This run uses the ASAP7 PDK with modified .lib files. The gates' delay, capacitance and power values were changed, so the results differ from those of the original ASAP7. The other PDK files (.lef, .gds, wire RC) are unchanged.

[src/rtl/pc_seq_pkg.sv]
// Shared encodings for the program-counter sequencer.
// Next-PC select codes; unlisted codes fall back to sequential.
package pc_seq_pkg;

  localparam int SEL_W = 3;

  localparam logic [SEL_W-1:0] SEL_SEQ    = 3'd0;
  localparam logic [SEL_W-1:0] SEL_BRANCH = 3'd1;
  localparam logic [SEL_W-1:0] SEL_JUMP   = 3'd2;
  localparam logic [SEL_W-1:0] SEL_CALL   = 3'd3;
  localparam logic [SEL_W-1:0] SEL_RET    = 3'd4;

endpackage

[src/rtl/pc_ras.sv]
// Circular return-address stack; a push when full
// overwrites the oldest entry and sets a sticky flag.
module pc_ras #(
  parameter int WIDTH     = 32,
  parameter int RAS_DEPTH = 4,
  localparam int PW = $clog2(RAS_DEPTH),
  localparam int CW = PW + 1
) (
  input  logic             clock,
  input  logic             reset,
  input  logic             push,
  input  logic             pop,
  input  logic [WIDTH-1:0] push_data,
  output logic [WIDTH-1:0] top,
  output logic [CW-1:0]    count,
  output logic             ovf,
  output logic             unf
);

  logic [WIDTH-1:0] mem [RAS_DEPTH];
  logic [PW-1:0]    ptr;
  logic [PW-1:0]    top_idx;
  logic             full;
  logic             empty;

  // ptr is the next free slot, so the top lives one below it
  assign top_idx = ptr - PW'(1);
  assign top     = mem[top_idx];
  assign full    = (count == CW'(RAS_DEPTH));
  assign empty   = (count == '0);

  always_ff @(posedge clock) begin
    if (push) mem[ptr] <= push_data;
  end

  always_ff @(posedge clock or posedge reset) begin
    if (reset) begin
      ptr   <= '0;
      count <= '0;
      ovf   <= 1'b0;
      unf   <= 1'b0;
    end else begin
      unf <= 1'b0;
      if (push) begin
        ptr <= ptr + PW'(1);
        if (!full) count <= count + CW'(1);
        else       ovf   <= 1'b1;
      end else if (pop) begin
        if (!empty) begin
          ptr   <= top_idx;
          count <= count - CW'(1);
        end else begin
          unf <= 1'b1;
        end
      end
    end
  end

endmodule

[src/rtl/pc_sequencer.sv]
// Fetch-stage PC register with next-PC select and
// a return-address stack for call/return.
module pc_sequencer
  import pc_seq_pkg::*;
#(
  parameter int               WIDTH     = 32,
  parameter int               STEP      = 1,
  parameter logic [WIDTH-1:0] RESET_PC  = '0,
  parameter int               RAS_DEPTH = 4,
  localparam int CW = $clog2(RAS_DEPTH) + 1
) (
  input  logic             clock,
  input  logic             reset,
  input  logic             stall,
  input  logic [SEL_W-1:0] sel,
  input  logic             cond,
  input  logic [WIDTH-1:0] offset,
  input  logic [WIDTH-1:0] target,
  output logic [WIDTH-1:0] pc,
  output logic [WIDTH-1:0] pc_seq,
  output logic [CW-1:0]    ras_count,
  output logic             ras_empty,
  output logic             ras_full,
  output logic             ras_ovf,
  output logic             ras_unf
);

  localparam logic [WIDTH-1:0] STEP_W = WIDTH'(STEP);

  logic [WIDTH-1:0] pc_next;
  logic [WIDTH-1:0] ras_top;
  logic             push;
  logic             pop;

  assign pc_seq    = pc + STEP_W;
  assign ras_empty = (ras_count == '0);
  assign ras_full  = (ras_count == CW'(RAS_DEPTH));

  always_comb begin
    pc_next = pc_seq;
    push    = 1'b0;
    pop     = 1'b0;
    case (sel)
      SEL_BRANCH: if (cond) pc_next = pc + offset;
      SEL_JUMP:   pc_next = target;
      SEL_CALL: begin
        pc_next = target;
        push    = 1'b1;
      end
      SEL_RET: begin
        pop = 1'b1;
        if (!ras_empty) pc_next = ras_top;
      end
      default: pc_next = pc_seq;
    endcase
    // a stalled cycle must leave the stack untouched
    if (stall) begin
      push = 1'b0;
      pop  = 1'b0;
    end
  end

  always_ff @(posedge clock or posedge reset) begin
    if (reset)       pc <= RESET_PC;
    else if (!stall) pc <= pc_next;
  end

  pc_ras #(
    .WIDTH     (WIDTH),
    .RAS_DEPTH (RAS_DEPTH)
  ) u_ras (
    .clock     (clock),
    .reset     (reset),
    .push      (push),
    .pop       (pop),
    .push_data (pc_seq),
    .top       (ras_top),
    .count     (ras_count),
    .ovf       (ras_ovf),
    .unf       (ras_unf)
  );

endmodule

[config.mk]
export PLATFORM = asap7
export DESIGN_NAME = pc_sequencer
export DESIGN_NICKNAME = d
export VERILOG_FILES = /design/src/rtl/pc_seq_pkg.sv /design/src/rtl/pc_ras.sv /design/src/rtl/pc_sequencer.sv
export SDC_FILE = /design/constraint.sdc
export NUM_CORES = 1
export LEC_CHECK = 0
export ABC_AREA = 0
export BC_NLDM_LIB_FILES = /design/modified/asap7sc7p5t_AO_RVT_FF_nldm_211120.lib /design/modified/asap7sc7p5t_INVBUF_RVT_FF_nldm_220122.lib /design/modified/asap7sc7p5t_OA_RVT_FF_nldm_211120.lib /design/modified/asap7sc7p5t_SIMPLE_RVT_FF_nldm_211120.lib /design/modified/asap7sc7p5t_SEQ_RVT_FF_nldm_220123.lib
export BUFFER_PORTS_ARGS = -buffer_cell BUFx2_ASAP7_75t_R
export CORE_MARGIN = 1.2
export CORE_UTILIZATION = 45
export CORNER = BC
export DETAILED_ROUTE_END_ITERATION = 8
export MAX_ROUTING_LAYER = M5
export PLACE_DENSITY = 0.68
export SETUP_SLACK_MARGIN = 50.0
export SLEW_MARGIN = 20
export SYNTH_ARGS = -nofsm -noshare
export SYNTH_HDL_FRONTEND = slang
export SYNTH_HIERARCHICAL = 1
export SYNTH_MINIMUM_KEEP_SIZE = 0
export SYNTH_SLANG_ARGS = --single-unit
[constraint.sdc]
# times in ps, capacitances in fF
create_clock -name clock -period 370 [get_ports clock]
set_clock_uncertainty 10 [all_clocks]
set_input_delay 111 -clock clock [delete_from_list [all_inputs] [get_ports clock]]
set_output_delay 111 -clock clock [all_outputs]
set_load 0.5 [all_outputs]
[asap7_excerpts/config.mk]
# Some lines of asap7/config.mk
# A value set with ?= is a default, which the design's own settings replace.
export DONT_USE_CELLS          = *x1p*_ASAP7* *xp*_ASAP7*
export DONT_USE_CELLS          += SDF* ICG*
export IO_PLACER_H             ?= M4
export IO_PLACER_V             ?= M5
export MIN_ROUTING_LAYER       ?= M2
export MIN_CLK_ROUTING_LAYER   ?= M4
export MAX_ROUTING_LAYER       ?= M7
[asap7_excerpts/tech.lef]
# Some lines of asap7/lef/asap7_tech_1x_201209.lef
LAYER M1
  TYPE ROUTING ;
  DIRECTION VERTICAL ;
  PITCH 0.036 ;
  WIDTH 0.018 ;
END M1
LAYER M2
  TYPE ROUTING ;
  DIRECTION HORIZONTAL ;
  WIDTH 0.018 ;
  PITCH 0.045 0.036 ;
END M2
LAYER M3
  TYPE ROUTING ;
  DIRECTION VERTICAL ;
  PITCH 0.036 ;
  WIDTH 0.018 ;
END M3
LAYER M4
  TYPE ROUTING ;
  DIRECTION HORIZONTAL ;
  PITCH 0.048 ;
  WIDTH 0.024 ;
END M4
LAYER M5
  TYPE ROUTING ;
  DIRECTION VERTICAL ;
  PITCH 0.048 ;
  WIDTH 0.024 ;
END M5
LAYER M6
  TYPE ROUTING ;
  DIRECTION HORIZONTAL ;
  PITCH 0.064 ;
  WIDTH 0.032 ;
END M6
LAYER M7
  TYPE ROUTING ;
  DIRECTION VERTICAL ;
  PITCH 0.064 ;
  WIDTH 0.032 ;
  TYPE ROUTING ;
  DIRECTION VERTICAL ;
END M7
# Some lines of asap7/lef/asap7sc7p5t_28_R_1x_220121a.lef
SITE asap7sc7p5t
  CLASS CORE ;
  SIZE 0.054 BY 0.270 ;
END asap7sc7p5t
[asap7_excerpts/setRC.tcl]
# Some lines of asap7/setRC.tcl
# Resistance in kohm and capacitance in fF, per um of wire. Final timing uses extracted values instead.
set_layer_rc -layer M2 -resistance 4.62311E-02 -capacitance 1.84542E-01
set_layer_rc -layer M3 -resistance 3.63251E-02 -capacitance 1.53955E-01
set_layer_rc -layer M4 -resistance 2.03083E-02 -capacitance 1.89434E-01
set_layer_rc -layer M5 -resistance 1.93005E-02 -capacitance 1.71593E-01
set_layer_rc -layer M6 -resistance 1.18619E-02 -capacitance 1.76146E-01
set_layer_rc -layer M7 -resistance 1.25311E-02 -capacitance 1.47030E-01
set_wire_rc -signal -resistance 3.23151E-02 -capacitance 1.73323E-01
set_wire_rc -clock -resistance 5.13971E-02 -capacitance 1.44549E-01
[asap7_excerpts/modified/cells.lib]
/* modified .lib: these are not the original PDK's values */
/* Excerpt of the modified library that the flow read. Cells: for some kinds of gate, the type with
   the most total area after synthesis of run 1. It also covers part of the worst setup path after
   layout of run 1. Some of that path's arcs have their delay table, with only the index points near
   the path's slews and loads. Of an arc's conditions, only those that set its delay on the path are
   kept. Further tables are examples, with their first few index points only. All files have the
   units and conditions of the first. Other cells, attributes and tables are omitted. */
/* /design/modified/asap7sc7p5t_AO_RVT_FF_nldm_211120.lib (modified) */
library (asap7sc7p5t_AO_RVT_FF_nldm_211120) {
  delay_model : table_lookup;
  capacitive_load_unit (1,ff);
  leakage_power_unit : "1pW";
  time_unit : "1ps";
  voltage_unit : "1V";
  nom_voltage : 0.77;
  lu_table_template (delay_template_7x7_x1) {
    variable_1 : input_net_transition;
    variable_2 : total_output_net_capacitance;
  }
  power_lut_template (power_template_7x7_x1) {
    variable_1 : input_transition_time;
    variable_2 : total_output_net_capacitance;
  }
  cell (AO21x1_ASAP7_75t_R) {
    area : 0.08748;
    leakage_power () {
      value : 177.973;
    }
    pin (Y) {
      direction : output;
      function : "(A1 * A2) + (B)";
      max_capacitance : 46.08;
      timing () {
        related_pin : "A1";
        timing_sense : positive_unate;
        timing_type : combinational;
        cell_rise (delay_template_7x7_x1) {
          index_1 ("5, 10, 20");
          index_2 ("0.72, 1.44");
          values ( \
            "13.7822, 16.3247", \
            "14.7635, 17.3102", \
            "16.3883, 18.9815" \
          );
        }
      }
      internal_power () {
        related_pin : "B";
        when : "(!A1 * !A2)";
        rise_power (power_template_7x7_x1) {
          index_1 ("5, 10");
          index_2 ("0.72, 1.44, 2.88");
          values ( \
            "0.10837, 0.113468, 0.117889", \
            "0.103166, 0.107361, 0.111938" \
          );
        }
      }
    }
    pin (A1) {
      direction : input;
      capacitance : 0.520807;
      rise_capacitance : 0.520807;
      fall_capacitance : 0.513741;
    }
    pin (A2) {
      direction : input;
      capacitance : 0.532705;
      rise_capacitance : 0.532705;
      fall_capacitance : 0.532561;
    }
    pin (B) {
      direction : input;
      capacitance : 0.532949;
      rise_capacitance : 0.526527;
      fall_capacitance : 0.532949;
    }
  }
}
/* /design/modified/asap7sc7p5t_INVBUF_RVT_FF_nldm_220122.lib (modified) */
library (asap7sc7p5t_INVBUF_RVT_FF_nldm_211120) {
  lu_table_template (delay_template_7x7_x1) {
    variable_1 : input_net_transition;
    variable_2 : total_output_net_capacitance;
  }
  cell (BUFx12f_ASAP7_75t_R) {
    area : 0.26244;
    leakage_power () {
      value : 986.315;
    }
    pin (Y) {
      direction : output;
      function : "A";
      max_capacitance : 368.64;
    }
    pin (A) {
      direction : input;
      capacitance : 2.57573;
      rise_capacitance : 2.57573;
      fall_capacitance : 2.57094;
    }
  }
  cell (BUFx3_ASAP7_75t_R) {
    area : 0.08748;
    pin (Y) {
      direction : output;
      function : "A";
      max_capacitance : 92.16;
      timing () {
        related_pin : "A";
        timing_sense : positive_unate;
        timing_type : combinational;
        cell_fall (delay_template_7x7_x1) {
          index_1 ("10, 20, 40");
          index_2 ("1.44, 2.88");
          values ( \
            "18.6154, 20.7911", \
            "22.7792, 24.9498", \
            "28.9668, 31.3112" \
          );
        }
      }
    }
    pin (A) {
      direction : input;
      capacitance : 0.686578;
      rise_capacitance : 0.686432;
      fall_capacitance : 0.686578;
    }
  }
  cell (INVx1_ASAP7_75t_R) {
    area : 0.04374;
    leakage_power () {
      value : 39.4656;
    }
    pin (Y) {
      direction : output;
      function : "!A";
      max_capacitance : 46.08;
      timing () {
        related_pin : "A";
        timing_sense : negative_unate;
        timing_type : combinational;
        cell_rise (delay_template_7x7_x1) {
          index_1 ("5, 10, 20");
          index_2 ("0.72, 1.44");
          values ( \
            "5.97175, 8.24243", \
            "7.67116, 10.176", \
            "10.0762, 13.4033" \
          );
        }
      }
    }
    pin (A) {
      direction : input;
      capacitance : 0.533298;
      rise_capacitance : 0.533269;
      fall_capacitance : 0.533298;
    }
  }
}
/* /design/modified/asap7sc7p5t_OA_RVT_FF_nldm_211120.lib (modified) */
library (asap7sc7p5t_OA_RVT_FF_nldm_211120) {
  lu_table_template (delay_template_7x7_x1) {
    variable_1 : input_net_transition;
    variable_2 : total_output_net_capacitance;
  }
  cell (OAI21x1_ASAP7_75t_R) {
    area : 0.11664;
    leakage_power () {
      value : 150.182;
    }
    pin (Y) {
      direction : output;
      function : "(!A1 * !A2) + (!B)";
      max_capacitance : 46.08;
      timing () {
        related_pin : "A1";
        timing_sense : negative_unate;
        timing_type : combinational;
        cell_rise (delay_template_7x7_x1) {
          index_1 ("5, 10, 20");
          index_2 ("0.72, 1.44, 2.88");
          values ( \
            "8.84396, 11.0664, 15.3665", \
            "10.5902, 12.7779, 17.0911", \
            "13.5046, 16.2104, 20.8307" \
          );
        }
      }
    }
    pin (A1) {
      direction : input;
      capacitance : 1.32595;
      rise_capacitance : 1.32595;
      fall_capacitance : 1.31066;
    }
    pin (A2) {
      direction : input;
      capacitance : 1.15444;
      rise_capacitance : 1.15304;
      fall_capacitance : 1.15444;
    }
    pin (B) {
      direction : input;
      capacitance : 1.47541;
      rise_capacitance : 1.47475;
      fall_capacitance : 1.47541;
    }
  }
}
/* /design/modified/asap7sc7p5t_SIMPLE_RVT_FF_nldm_211120.lib (modified) */
library (asap7sc7p5t_SIMPLE_RVT_FF_nldm_250407) {
  lu_table_template (delay_template_7x7) {
    variable_1 : input_net_transition;
    variable_2 : total_output_net_capacitance;
  }
  power_lut_template (power_template_7x7) {
    variable_1 : input_transition_time;
    variable_2 : total_output_net_capacitance;
  }
  cell (AND2x2_ASAP7_75t_R) {
    area : 0.08748;
    cell_leakage_power : 195.574;
    leakage_power () {
      value : 195.574;
    }
    pin (Y) {
      direction : output;
      function : "(A * B)";
      max_capacitance : 92.16;
      timing () {
        related_pin : "A";
        timing_sense : positive_unate;
        timing_type : combinational;
        cell_rise (delay_template_7x7) {
          index_1 ("5, 10");
          index_2 ("1.44, 2.88, 5.76");
          values ( \
            "12.9006, 15.1096, 18.9201", \
            "13.7617, 15.9686, 19.774" \
          );
        }
      }
    }
    pin (A) {
      direction : input;
      capacitance : 0.480698;
      rise_capacitance : 0.480698;
      fall_capacitance : 0.471101;
    }
    pin (B) {
      direction : input;
      capacitance : 0.490459;
      rise_capacitance : 0.489718;
      fall_capacitance : 0.490459;
    }
  }
  cell (MAJx2_ASAP7_75t_R) {
    area : 0.13122;
    cell_leakage_power : 181.365;
    leakage_power () {
      value : 181.365;
    }
    pin (Y) {
      direction : output;
      function : "(A * B) + (A * C) + (B * C)";
      max_capacitance : 92.16;
      timing () {
        related_pin : "A";
        timing_sense : positive_unate;
        timing_type : combinational;
        cell_rise (delay_template_7x7) {
          index_1 ("5, 10, 20");
          index_2 ("1.44, 2.88, 5.76");
          values ( \
            "18.4204, 21.2703, 26.1456", \
            "20.0213, 22.8668, 27.7302", \
            "23.1882, 26.0252, 30.8773" \
          );
        }
      }
    }
    pin (A) {
      direction : input;
      capacitance : 0.501668;
      rise_capacitance : 0.501668;
      fall_capacitance : 0.501435;
    }
    pin (B) {
      direction : input;
      capacitance : 0.950532;
      rise_capacitance : 0.942134;
      fall_capacitance : 0.950532;
    }
    pin (C) {
      direction : input;
      capacitance : 0.818566;
      rise_capacitance : 0.816628;
      fall_capacitance : 0.818566;
    }
  }
  cell (NAND2x1_ASAP7_75t_R) {
    area : 0.08748;
    cell_leakage_power : 153.348;
    leakage_power () {
      value : 153.348;
    }
    pin (Y) {
      direction : output;
      function : "(!A) + (!B)";
      max_capacitance : 46.08;
      timing () {
        related_pin : "A";
        timing_sense : negative_unate;
        timing_type : combinational;
        cell_rise (delay_template_7x7) {
          index_1 ("5, 10");
          index_2 ("0.72, 1.44, 2.88");
          values ( \
            "8.91818, 11.2208, 15.6967", \
            "10.8031, 13.1194, 17.6258" \
          );
        }
      }
    }
    pin (A) {
      direction : input;
      capacitance : 0.938713;
      rise_capacitance : 0.938713;
      fall_capacitance : 0.90942;
    }
    pin (B) {
      direction : input;
      capacitance : 0.940078;
      rise_capacitance : 0.938678;
      fall_capacitance : 0.940078;
    }
  }
  cell (NOR2x1_ASAP7_75t_R) {
    area : 0.08748;
    cell_leakage_power : 103.673;
    leakage_power () {
      value : 103.673;
    }
    pin (Y) {
      direction : output;
      function : "(!A * !B)";
      max_capacitance : 46.08;
      timing () {
        related_pin : "A";
        timing_sense : negative_unate;
        timing_type : combinational;
        cell_rise (delay_template_7x7) {
          index_1 ("5, 10");
          index_2 ("0.72, 1.44");
          values ( \
            "5.21697, 6.66946", \
            "6.15405, 7.6529" \
          );
        }
      }
      internal_power () {
        related_pin : "B";
        rise_power (power_template_7x7) {
          index_1 ("5, 10, 20");
          index_2 ("0.72, 1.44, 2.88");
          values ( \
            "0.349666, 0.357747, 0.364246", \
            "0.340682, 0.347383, 0.356215", \
            "0.339094, 0.342494, 0.348127" \
          );
        }
      }
    }
    pin (A) {
      direction : input;
      capacitance : 1.08944;
      rise_capacitance : 1.05275;
      fall_capacitance : 1.08944;
    }
    pin (B) {
      direction : input;
      capacitance : 1.10419;
      rise_capacitance : 1.10419;
      fall_capacitance : 1.10223;
    }
  }
  cell (OR2x2_ASAP7_75t_R) {
    area : 0.08748;
    cell_leakage_power : 137.771;
    leakage_power () {
      value : 137.771;
    }
    pin (Y) {
      direction : output;
      function : "(A) + (B)";
      max_capacitance : 92.16;
    }
    pin (A) {
      direction : input;
      capacitance : 0.568378;
      rise_capacitance : 0.555896;
      fall_capacitance : 0.568378;
    }
    pin (B) {
      direction : input;
      capacitance : 0.566322;
      rise_capacitance : 0.566322;
      fall_capacitance : 0.565756;
    }
  }
  cell (OR3x2_ASAP7_75t_R) {
    area : 0.10206;
    pin (Y) {
      direction : output;
      function : "(A) + (B) + (C)";
      max_capacitance : 92.16;
      timing () {
        related_pin : "A";
        timing_sense : positive_unate;
        timing_type : combinational;
        cell_fall (delay_template_7x7) {
          index_1 ("5, 10, 20");
          index_2 ("2.88, 5.76");
          values ( \
            "23.0917, 27.3466", \
            "24.1809, 28.4373", \
            "26.7409, 30.9904" \
          );
        }
      }
      timing () {
        related_pin : "C";
        timing_sense : positive_unate;
        timing_type : combinational;
        cell_fall (delay_template_7x7) {
          index_1 ("20, 40");
          index_2 ("2.88, 5.76, 11.52");
          values ( \
            "26.9438, 31.1932, 38.3242", \
            "29.6591, 33.969, 41.1416" \
          );
        }
      }
    }
    pin (A) {
      direction : input;
      capacitance : 0.648025;
      rise_capacitance : 0.648025;
      fall_capacitance : 0.647001;
    }
    pin (B) {
      direction : input;
      capacitance : 0.607003;
      rise_capacitance : 0.595279;
      fall_capacitance : 0.607003;
    }
    pin (C) {
      direction : input;
      capacitance : 0.636974;
      rise_capacitance : 0.624064;
      fall_capacitance : 0.636974;
    }
  }
  cell (OR4x1_ASAP7_75t_R) {
    area : 0.10206;
    pin (Y) {
      direction : output;
      function : "(A) + (B) + (C) + (D)";
      max_capacitance : 46.08;
      timing () {
        related_pin : "B";
        timing_sense : positive_unate;
        timing_type : combinational;
        cell_fall (delay_template_7x7) {
          index_1 ("5, 10, 20");
          index_2 ("1.44, 2.88");
          values ( \
            "23.9585, 28.1902", \
            "24.8052, 29.0361", \
            "26.7251, 30.9579" \
          );
        }
      }
    }
    pin (A) {
      direction : input;
      capacitance : 0.650361;
      rise_capacitance : 0.650361;
      fall_capacitance : 0.648826;
    }
    pin (B) {
      direction : input;
      capacitance : 0.607509;
      rise_capacitance : 0.596123;
      fall_capacitance : 0.607509;
    }
    pin (C) {
      direction : input;
      capacitance : 0.606211;
      rise_capacitance : 0.593669;
      fall_capacitance : 0.606211;
    }
    pin (D) {
      direction : input;
      capacitance : 0.624139;
      rise_capacitance : 0.610503;
      fall_capacitance : 0.624139;
    }
  }
  cell (OR5x1_ASAP7_75t_R) {
    area : 0.11664;
    pin (Y) {
      direction : output;
      function : "(A) + (B) + (C) + (D) + (E)";
      max_capacitance : 46.08;
      timing () {
        related_pin : "A";
        timing_sense : positive_unate;
        timing_type : combinational;
        cell_fall (delay_template_7x7) {
          index_1 ("10, 20");
          index_2 ("0.72, 1.44, 2.88, 5.76, 11.52");
          values ( \
            "23.2382, 26.1018, 30.7374, 38.3919, 51.6515", \
            "25.4969, 28.3599, 32.9856, 40.6365, 53.8828" \
          );
        }
      }
    }
    pin (A) {
      direction : input;
      capacitance : 0.561667;
      rise_capacitance : 0.561667;
      fall_capacitance : 0.559782;
    }
    pin (B) {
      direction : input;
      capacitance : 0.517253;
      rise_capacitance : 0.505973;
      fall_capacitance : 0.517253;
    }
    pin (C) {
      direction : input;
      capacitance : 0.515269;
      rise_capacitance : 0.503442;
      fall_capacitance : 0.515269;
    }
    pin (D) {
      direction : input;
      capacitance : 0.515671;
      rise_capacitance : 0.502925;
      fall_capacitance : 0.515671;
    }
    pin (E) {
      direction : input;
      capacitance : 0.556033;
      rise_capacitance : 0.542474;
      fall_capacitance : 0.556033;
    }
  }
  cell (TIEHIx1_ASAP7_75t_R) {
    area : 0.04374;
    cell_leakage_power : 1.09835;
    leakage_power () {
      value : 1.09835;
    }
    pin (H) {
      direction : output;
      function : "1";
    }
  }
  cell (XNOR2x1_ASAP7_75t_R) {
    area : 0.17496;
    pin (Y) {
      direction : output;
      function : "(A * B) + (!A * !B)";
      max_capacitance : 46.08;
      timing () {
        related_pin : "B";
        timing_sense : positive_unate;
        timing_type : combinational;
        when : "A";
        cell_fall (delay_template_7x7) {
          index_1 ("10, 20");
          index_2 ("2.88, 5.76, 11.52");
          values ( \
            "23.0551, 30.1352, 43.9651", \
            "26.5871, 33.6918, 47.511" \
          );
        }
      }
    }
    pin (A) {
      direction : input;
      capacitance : 1.36179;
      rise_capacitance : 1.32563;
      fall_capacitance : 1.36179;
    }
    pin (B) {
      direction : input;
      capacitance : 1.37638;
      rise_capacitance : 1.36481;
      fall_capacitance : 1.37638;
    }
  }
  cell (XNOR2x2_ASAP7_75t_R) {
    area : 0.16038;
    cell_leakage_power : 290.206;
    leakage_power () {
      value : 290.206;
    }
    pin (Y) {
      direction : output;
      function : "(A * B) + (!A * !B)";
      max_capacitance : 92.16;
    }
    pin (A) {
      direction : input;
      capacitance : 0.876614;
      rise_capacitance : 0.871422;
      fall_capacitance : 0.876614;
    }
    pin (B) {
      direction : input;
      capacitance : 0.821615;
      rise_capacitance : 0.821615;
      fall_capacitance : 0.743756;
    }
  }
}
/* /design/modified/asap7sc7p5t_SEQ_RVT_FF_nldm_220123.lib (modified) */
library (asap7sc7p5t_SEQ_RVT_FF_nldm_220123) {
  lu_table_template (delay_template_7x7) {
    variable_1 : input_net_transition;
    variable_2 : total_output_net_capacitance;
  }
  power_lut_template (passive_power_template_7x1) {
    variable_1 : input_transition_time;
  }
  cell (DFFASRHQNx1_ASAP7_75t_R) {
    area : 0.37908;
    pin (QN) {
      direction : output;
      function : "IQN";
      max_capacitance : 46.08;
      timing () {
        related_pin : "CLK";
        timing_sense : non_unate;
        timing_type : rising_edge;
        cell_fall (delay_template_7x7) {
          index_1 ("5, 10, 20");
          index_2 ("1.44, 2.88");
          values ( \
            "34.3746, 39.7431", \
            "35.6812, 41.0503", \
            "38.0578, 43.4342" \
          );
        }
      }
    }
    pin (CLK) {
      direction : input;
      capacitance : 0.367301;
      rise_capacitance : 0.367301;
      fall_capacitance : 0.367159;
    }
    pin (D) {
      direction : input;
      capacitance : 0.455103;
      rise_capacitance : 0.455103;
      fall_capacitance : 0.452973;
    }
    pin (RESETN) {
      direction : input;
      capacitance : 0.586124;
      rise_capacitance : 0.586124;
      fall_capacitance : 0.584221;
    }
    pin (SETN) {
      direction : input;
      capacitance : 0.850056;
      rise_capacitance : 0.84834;
      fall_capacitance : 0.850056;
    }
    ff (IQN,IQNN) {
      clear : "!SETN";
      clocked_on : "CLK";
      next_state : "!D";
      preset : "!RESETN";
    }
  }
  cell (DFFHQNx1_ASAP7_75t_R) {
    area : 0.2916;
    leakage_power () {
      value : 260.708;
    }
    pin (QN) {
      direction : output;
      function : "IQN";
      max_capacitance : 46.08;
    }
    pin (CLK) {
      direction : input;
      capacitance : 0.381067;
      rise_capacitance : 0.377738;
      fall_capacitance : 0.381067;
      internal_power () {
        when : "(!D * !QN)";
        fall_power (passive_power_template_7x1) {
          index_1 ("5, 10, 20");
          values ( \
            "0.430663, 0.427187, 0.424093" \
          );
        }
      }
    }
    pin (D) {
      direction : input;
      capacitance : 0.453585;
      rise_capacitance : 0.453585;
      fall_capacitance : 0.452057;
    }
    ff (IQN,IQNN) {
      clocked_on : "CLK";
      next_state : "!D";
    }
  }
}
Results with the modified .lib:
## Yosys cells after proc, flatten, opt, wreduce, memory -nomap -nowiden

Memories as Yosys holds them, arrays and structs flattened.
Index checks and enable logic that the tools add are counted.
Widths: inputs -> output; s select.

| storage, ports and cells | value |
|---|---|
| bits in registers | 39 |
| RAM bits | 128 |
| output and inout bits | 71 |
| memories kept | 1 |

| operators by class | value |
|---|---|
| $add $sub $neg | 6 |
| equal/unequal tests | 7 |
| multiplexer cells | 19 |
| reductions and logical operators | 6 |

Memory list:

| memory | words | bits a word | read ports | clocked after Yosys merged registers in | write ports | line | text |
|---|---|---|---|---|---|---|---|
| u_ras.mem | 4 | 32 | 1 | 0 | 1 | pc_ras.sv:20 | `logic [WIDTH-1:0] mem [RAS_DEPTH];` |

Operators by type and width:

| operator | count |
|---|---|
| $pmux 32 s3 | 1 |
| $mux 32 | 2 |
| $add 32x1->32 const B | 1 |
| $add 32x32->32 | 1 |
| $mux 3 | 4 |
| $mux 1 | 9 |
| $eq 3x2->1 const B | 2 |
| $eq 3x3->1 const B | 2 |
| $mux 2 | 3 |
| $reduce_and 2->1 | 2 |
| $add 3x1->3 const B | 1 |
| $eq 3x1->1 const B | 1 |
| $logic_not 3->1 | 1 |
| $reduce_and 3->1 | 1 |
| $sub 3x1->3 const B | 1 |
| $add 2x1->2 const B | 1 |
| $ne 2x1->1 const B | 1 |
| $ne 2x2->1 const B | 1 |
| $reduce_bool 2->1 | 1 |
| $reduce_or 2->1 | 1 |
| $sub 2x1->2 const B | 1 |

## Logic depth before layout (Yosys ltp)

Gate-level depths: netlist of run 1.

| depth | value |
|---|---|
| word-level depth | 5 |
| depth in mapped cells | 12 |
| depth with buffers taken out | 11 |

## By module

Netlist of run 1, hierarchy kept.

Modules (own cells, without submodules):

| module | times used | cells an instance | area an instance (um2) | sequential area each (um2) |
|---|---|---|---|---|
| pc_ras | 1 | 671 | 90.935 | 39.978 |
| pc_sequencer | 1 | 715 | 85.803 | 12.131 |

## Worst setup path after synthesis of run 1

Ideal clock, no wire load.

| timing | value |
|---|---|
| kind | reg2out |
| start point | reg pc[0] |
| end point | out pc_seq[29] |
| data arrival time | 265.2 ps |
| path slack | -16.2 ps |
| stages on the path, launching flop included | 9 |
| buffers on the path | 2 |
| cell sequence | DFFASRHQNx1 OR4x1 BUFx6f OR5x1 BUFx6f OR3x2 OR3x2 OR5x1 XNOR2x1 |

| on the way | value |
|---|---|
| cells in the longest elaborated chain, start to end | 1 |

Ends and longest elaborated chain:

| what | line | text |
|---|---|---|
| from (decl) | pc_sequencer.sv:19 | `output logic [WIDTH-1:0] pc,` |
| from (signal assigned) | pc_sequencer.sv:65 | `else if (!stall) pc <= pc_next;` |
| $add 32x1->32 | pc_sequencer.sv:35 | `assign pc_seq = pc + STEP_W;` |
| to (decl) | pc_sequencer.sv:20 | `output logic [WIDTH-1:0] pc_seq,` |

Every way passes these cells.

## Worst setup path in the final report of run 1

Ends and elaborated chain as after synthesis.

## Use of the excerpt's cells after synthesis of run 1

Cells by type:

| cell type | count | area of all instances (um2) |
|---|---|---|
| DFFHQNx1 | 128 | 37.325 |
| AO21x1 | 180 | 15.746 |
| DFFASRHQNx1 | 39 | 14.784 |
| NOR2x1 | 147 | 12.860 |
| XNOR2x2 | 68 | 10.906 |
| OAI21x1 | 60 | 6.998 |
| AND2x2 | 65 | 5.686 |
| NAND2x1 | 57 | 4.986 |
| OR2x2 | 54 | 4.724 |
| INVx1 | 95 | 4.155 |
| BUFx12f | 15 | 3.937 |
| OR4x1 | 14 | 1.429 |
| BUFx3 | 13 | 1.137 |
| MAJx2 | 8 | 1.050 |
| OR5x1 | 6 | 0.700 |
| XNOR2x1 | 2 | 0.350 |
| OR3x2 | 2 | 0.204 |
| TIEHIx1 | 2 | 0.087 |
| types not in the excerpt (32) | 431 | 49.674 |
| total | 1386 | 176.739 |

## Slew, load and delay along the final worst setup path of run 1

Loads are pin plus wire capacitance. Wire resistance can move a delay away from a plain table lookup.

| start of the path | value |
|---|---|
| kind | reg2out |
| clock arrival at the launching flip-flop | 88.5 ps |

Arc by arc:

| cell type | timing arc | edges | wire delay to the input (ps) | input slew (ps) | load capacitance (fF) | cell delay (ps) | output arrival (ps) |
|---|---|---|---|---|---|---|---|
| DFFASRHQNx1 | CLK->QN | rise->fall | 0.0 | 16.3 | 1.73 | 38.2 | 126.7 |
| OR4x1 | B->Y | fall->fall | 0.2 | 17.9 | 1.62 | 26.8 | 153.7 |
| OR5x1 | A->Y | fall->fall | 0.2 | 13.4 | 4.13 | 34.3 | 188.2 |
| OR3x2 | C->Y | fall->fall | 1.0 | 27.7 | 3.99 | 29.2 | 218.5 |
| OR3x2 | A->Y | fall->fall | 1.1 | 16.5 | 3.66 | 26.8 | 246.3 |
| OR5x1 | A->Y | fall->fall | 0.4 | 15.0 | 1.45 | 27.2 | 273.9 |
| XNOR2x1 | B->Y | fall->fall | 0.1 | 14.3 | 2.96 | 24.5 | 298.5 |
| BUFx3 | A->Y | fall->fall | 0.9 | 26.3 | 0.66 | 23.5 | 322.9 |

| end of the path | value |
|---|---|
| data arrival time | 322.9 ps |
| required time | 249.0 ps |
| path slack | -73.9 ps |

Results with the modified .lib:
==> results of run 1 <==
## registers in the layout, indices dropped and copies added (netlist names)
name	cells
u_ras/ptr	2
u_ras/unf	1
u_ras/mem	128
pc	32
u_ras/ovf	1
u_ras/count	3
## worst reg2reg max path: cells and delay by family (launching register included)
kind                      cells  stage delay, ps
xor gates and xnor gates      1              25
and+or+nand+nor               6             174
AOI/OAI and AO/OA             2              48
buffers and inverters         3              61
DFF                           1              38
## cells in the final DEF, fill, tap and decap left out, drive strengths merged, types with 2 or more instances in the layout
cell / count
AND4: 9
AO211: 3
AND3: 41
AO221: 50
AO22: 18
NOR2: 147
DFFHQN: 128
AND5: 2
OA22: 7
AO32: 14
OA31: 2
BUF: 305
DFFASRHQN: 39
AOI22: 9
OA21: 50
AOI211: 7
AO222: 3
NAND2: 57
XNOR2: 70
NAND3: 3
AOI221: 2
NOR3: 5
OR5: 6
OAI21: 60
TIEHI: 39
INV: 107
XOR2: 13
AOI21: 12
AND2: 65
OA211: 49
AO31: 2
OR3: 32
MAJ: 8
OR4: 14
OR2: 54
AO21: 208
## area by class of cell
| cell class | count | area, um2 |
|---|---|---|
| clock buffers | 22 | 4.59 |
| repair buffers | 283 | 25.5 |
| well taps | 144 | 4.20 |
| clock inverters | 10 | 1.09 |
| flip-flops and latches | 167 | 52.1 |
| multi-input cells | 1025 | 111 |
| inverters | 98 | 5.04 |
| fillers | 2054 | 179 |
| tie cells | 39 | 1.71 |
## what timing repair did
action	CTS	global route
setup buffers	26	32
setup endpoints to repair	63	76
pin swaps	19	42
gates resized for setup	53	79
## per-layer routing
metal  vias up  wire [um]  share of wire [%]
M1        5319          -                  -
M3         902       2300                 50
M4         115        471                 10
M5           0        100                2.2
M6           0          0                  0
M2        7735       1710                 37
M7           -          0                  0
## cells by family after synthesis
kind of cell,share of synthesized area (%)
fa+ha+maj,0.709
compound gates,31.4
other cells,0.0495
xor+xnor,7.55
simple gates,22.3
buf+inv,8.53
flops,29.5
## power breakdown
| group | internal [mW] | switching [mW] |
|---|---|---|
| clock network | 0.273 | 0.237 |
| registers | 0.711 | 0.243 |
| logic | 0.917 | 0.951 |
## how the worst max path moves through the flow
stage,startpoint,end,slack [ps],cells after the start
floorplan,pc[0],pc_seq[28],-12,8
CTS,pc[3],pc_seq[29],-73,7
finish,pc[0],pc_seq[29],-74,7
detailed placement,offset[0],pc[28],-16,11
global placement,offset[0],pc[28],-12,11
global route,pc[3],pc_seq[29],-86,7
==> metrics.txt, run 1 <==
share of cells above drive strength 1=a little over two fifths; Skew-Pair Late Insertion Delay=roughly 90 ps; origin of the critical flop-to-flop path=pc[0]; grt M4 use=3.12%; Die Span Y=roughly 22 um; clock slew at reported path FFs=approximately 16 ps; Static Leak=around 240 nW; fin crit period=approximately 440 ps; syn_area_per_cell=~0.13 um2; CTS tree=done; Root Buffer=BUFx4; Synth area leader=DFFHQNx1; cells along the critical path=OR4x1 > OR5x1 > OR3x2 > OR3x2 > OR5x1 > XNOR2x1 > BUFx3; final period utilization=120%; Die Footprint=494 um2; grt M2 use=24.8%; antenna cells=0; Final #Nets=1703; Antenna Violating Nets Remaining=0; failing checks=setup timing; TNS Setup=-1324 ps; worst r2r path cells=12; Port Buffers=roughly 140; Slew Viols, Final=0; reg2reg end=pc[29]; worst min path class=reg -> reg; post-placement cell area=191 um2; most crowded layer after global routing=M2; total power=between 3 and 4 mW; register area share after synthesis=29.5%; mapped cell area=roughly 180 um2; DP Cell Count=between 1500 and 2000; initial core utilization=between 40% and 50%; pre-CTS setup slack=-16.0 ps; Worst Path Arrival=roughly 320 ps; Overall Global Routing Usage=~14%; vias post-DR=around 14000; status=complete, but fails checks; FP Rows=a little over 70; Commonest cells post-synth=AO21x1, NOR2x1, DFFHQNx1; max-cap violation count=0; Tightest Pin Transition=203 ps; grt ovf=0; max frequency=approximately 2.3 GHz; final core occ=between 50% and 60%; DR pass1 iterations=4; Cell variety after synth=50; CTS Buf Count=17; Worst Path Required=around 250 ps; H-tree levels=4; Peak supply drop=5.02 mV; FF-to-FF setup slack=between 6 and 7 ps; Top FF cell, synth=DFFHQNx1; clk sinks=about 170; post-DP HPWL=3400 um; #FFs+latches synth=around 170; DRC errors left=0; CP delay by family, top=simple AND/OR/NAND/NOR gates; M3 GRT Util=a little under a quarter; Core ar.=384 um2; Area growth syn-to-layout=15.9%; Worst Slack Setup Final=-73.9 ps; io pins=between 100 and 150; fin cells=between 1500 and 2000; Setup Crit Path Kind=reg -> out; CP max stage delay=about 38 ps; Worst setup EP type=primary output; largest net degree at the start of global routing=between 60 and 70; Final Instance Area=between 200 and 250 um2; Synth Instances=1386; HP Start=u_ras/mem[0][1]; Ys Warns=33; fraction of registers with async set/reset=23.4%; largest cells by area after synthesis=DFFHQNx1, AO21x1, DFFASRHQNx1; power per cell area=roughly 16000 nW/um2; final hold slack=about 33 ps; RePlAce Congestion=0.661; Routed Wire Length=approximately 4600 um; relative slew slack=a little over a third; vias per cell=a little under 8; die width=around 22 um; final hold violation count=0; Slowest-stage cell, CP=DFFASRHQNx1; Finish-stage setup viols=28; Hold Crit Depth=2; most common cell in the netlist=AO21x1; share of the synthesized area in the top cell type=approximately a fifth; # hold bufs at CTS=0; DRT iter0 DRCs=roughly 300; RSZ-0062 raised after global routing=true; DR WL/cell=~2.6 um; vias in the first global route=around 12000; Clock Tree Buf Depth=2; global-route wire length before repair=around 6700 um; Crit Path Max Fanout=5; Hold Path Sink=u_ras/mem[0][1]; Buf/Inv on CP=1; crit start category=register
Note: power is estimated with default switching activity, not from simulation.
==> run 2: changes to the inputs <==
--- a/config.mk
+++ b/config.mk
@@ -21,3 +21,4 @@
 export SYNTH_HIERARCHICAL = 1
 export SYNTH_MINIMUM_KEEP_SIZE = 0
 export SYNTH_SLANG_ARGS = --single-unit
+export TNS_END_PERCENT = 10
Results with the modified .lib:
==> run 2 against run 1 <==
  * Sequential share of layout area grew 0.69 points
  * Critical endpoint is now pc_seq[22]
  * Utilization down 1.4 points
  * Non-clock buffer count is 40 lower
  * Register-to-register slack about the same
  * The run still ends with setup timing unresolved
==> metrics.txt, run 2 (synthesis results as in run 1) <==
Slew Viols, Final=0 (unchanged); FF-to-FF setup slack=7 ps (about the same); share of cells above drive strength 1=41.7% (-2.0 points); clk sinks=167 (unchanged); reg2reg end=pc[29]; H-tree levels=4 (unchanged); post-DP HPWL=3350 um (-1.5%); initial core utilization=46.0% (unchanged); RSZ-0062 raised after global routing=true; Core ar.=384 um2 (unchanged); antenna cells=0 (unchanged); Port Buffers=141 (unchanged); Root Buffer=BUFx4; power per cell area=16300 nW/um2 (+0.24%); total power=3.25 mW (-2.4%); Final #Nets=1663 (-2.3%); crit start category=register; io pins=142 (unchanged); DRC errors left=0 (unchanged); status=complete, but fails checks; Tightest Pin Transition=202 ps (-0.360 ps); max frequency=2.25 GHz (-0.18%); Finish-stage setup viols=28 (unchanged); DR pass1 iterations=4 (unchanged); RePlAce Congestion=0.669 (+1.2%); Die Span Y=22.2 um (unchanged); Peak supply drop=7.28 mV (+45%); worst r2r path cells=12 (unchanged); largest registers=u_ras/mem: 128 flops, pc: 32 flops, u_ras/count: 3 flops; origin of the critical flop-to-flop path=pc[3]; final period utilization=120% (+0.22 points); clock slew at reported path FFs=15 ps (about the same); grt ovf=0 (unchanged); Die Footprint=494 um2 (unchanged); CTS Buf Count=17 (unchanged); global-route wire length before repair=6670 um (-1.1%); Biggest register=u_ras/mem; pre-CTS setup slack=-15.3 ps (+0.722 ps); vias post-DR=13800 (-2.0%); largest net degree at the start of global routing=101 (+55%); Antenna Violating Nets Remaining=0 (unchanged); most common cell after layout, fill and taps aside=AO21x1; Worst setup EP type=primary output; worst min path class=in -> async; vias in the first global route=12300 (-0.54%); DRT iter0 DRCs=359 (+21%); Worst Path Arrival=324 ps (about the same); max-cap violation count=0 (unchanged); Static Leak=229 nW (-4.9%); Skew-Pair Late Insertion Delay=88 ps (about the same); Clock Tree Buf Depth=2 (unchanged); # hold bufs at CTS=0 (unchanged); Setup Crit Path Kind=reg -> out; most frequent cells in the layout=AO21x1, NOR2x1, DFFHQNx1; Overall Global Routing Usage=14.0% (-0.17 points); die width=22.2 um (unchanged); Worst Path Required=249 ps (about the same); DR WL/cell=2.55 um (-0.41%); failing checks=setup timing; max FFs per register=128 (unchanged); Worst Slack Setup Final=-74.7 ps (-0.807 ps); CTS tree=done; fin crit period=445 ps (+0.807 ps); Area growth syn-to-layout=12.9%; final hold violation count=0 (unchanged); Crit Path Max Fanout=4 (-1); relative slew slack=36.7% (+0.11 points); FP Rows=72 (unchanged); vias per cell=7.90 (+0.34%); Routed Wire Length=4460 um (-2.7%)
[run 2: cell types whose count changed in the layout (fill, tap and decap cells not counted), moves of 3 or more]
cell	delta
BUFx3	-41
BUFx2	+13
BUFx6f	-10
INVx1	+5
INVx5	-5
INVx4	-3
[run 2: routing by layer]
layer	wire length [um]	vias up	part of all wire, %	GRT usage (%)
M1	-	5240	-	-
M2	1720	7579	39	25.3
M3	2200	866	49	22.3
M4	451	102	10	2.91
M5	89	0	2.0	1.69
M6	0	0	0	-
M7	0	-	0	-
[run 2: timing repair]
| item | in CTS | in global routing |
|---|---|---|
| endpoints found under the setup margin | 63 | 71 |
| resized for setup | 66 | 31 |
| pin swaps | 21 | 28 |
| cloned | 0 | 0 |
| setup buffers | 7 | 9 |
[run 2: how the worst max path moves through the flow]
stage                    from    endpoint  slack, ps  depth (start not counted)
floorplan               pc[0]  pc_seq[28]        -12                          8
global placement    offset[0]      pc[30]        -14                         11
detailed placement  offset[0]      pc[30]        -15                         11
CTS                     pc[0]  pc_seq[29]        -76                          7
global route            pc[3]  pc_seq[29]        -87                          7
finish                  pc[3]  pc_seq[22]        -75                          7
[run 2: power breakdown]
part,internal [mW],total (mW),switching [mW],leakage (nW)
Sequential,0.712,0.955,0.244,40.4
Clock,0.256,0.476,0.219,8.37
Combinational,0.888,1.82,0.931,180
Total,1.86,3.25,1.39,229
[run 2: cell type report]
type                            instances  area (um2)
Tap cell                              144        4.20
Multi-Input combinational cell       1025         110
Clock buffer                           23        4.51
Inverter                               98        4.91
Clock inverter                          7       0.423
Fill cell                            2034         185
Tie cell                               39        1.71
Sequential cell                       167        52.1
Timing Repair Buffer                  243        21.3
[run 2: per-stage QoR]
stage	cells	hold WS, ps	cell area, um2	TNS (ps)	utilization [%]
3_3_place_gp	1700	31.9	191	-57.2	49.7
5_1_grt	1746	28.2	199	-1775	51.9
3_5_place_dp	1700	31.9	191	-72.8	49.7
6_report	1746	31.4	199	-1458	51.9
2_1_floorplan	1423	29.3	179	-33.5	-
4_1_cts	1737	32.5	198	-1309	51.5
[run 2: critical path: stages (launching register included)]
cell and delay (ps):
DFFASRHQNx1 37, OR4x1 27, OR5x1 34, BUFx3 24, OR3x1 25, OR4x1 29, XNOR2x1 30, BUFx3 26
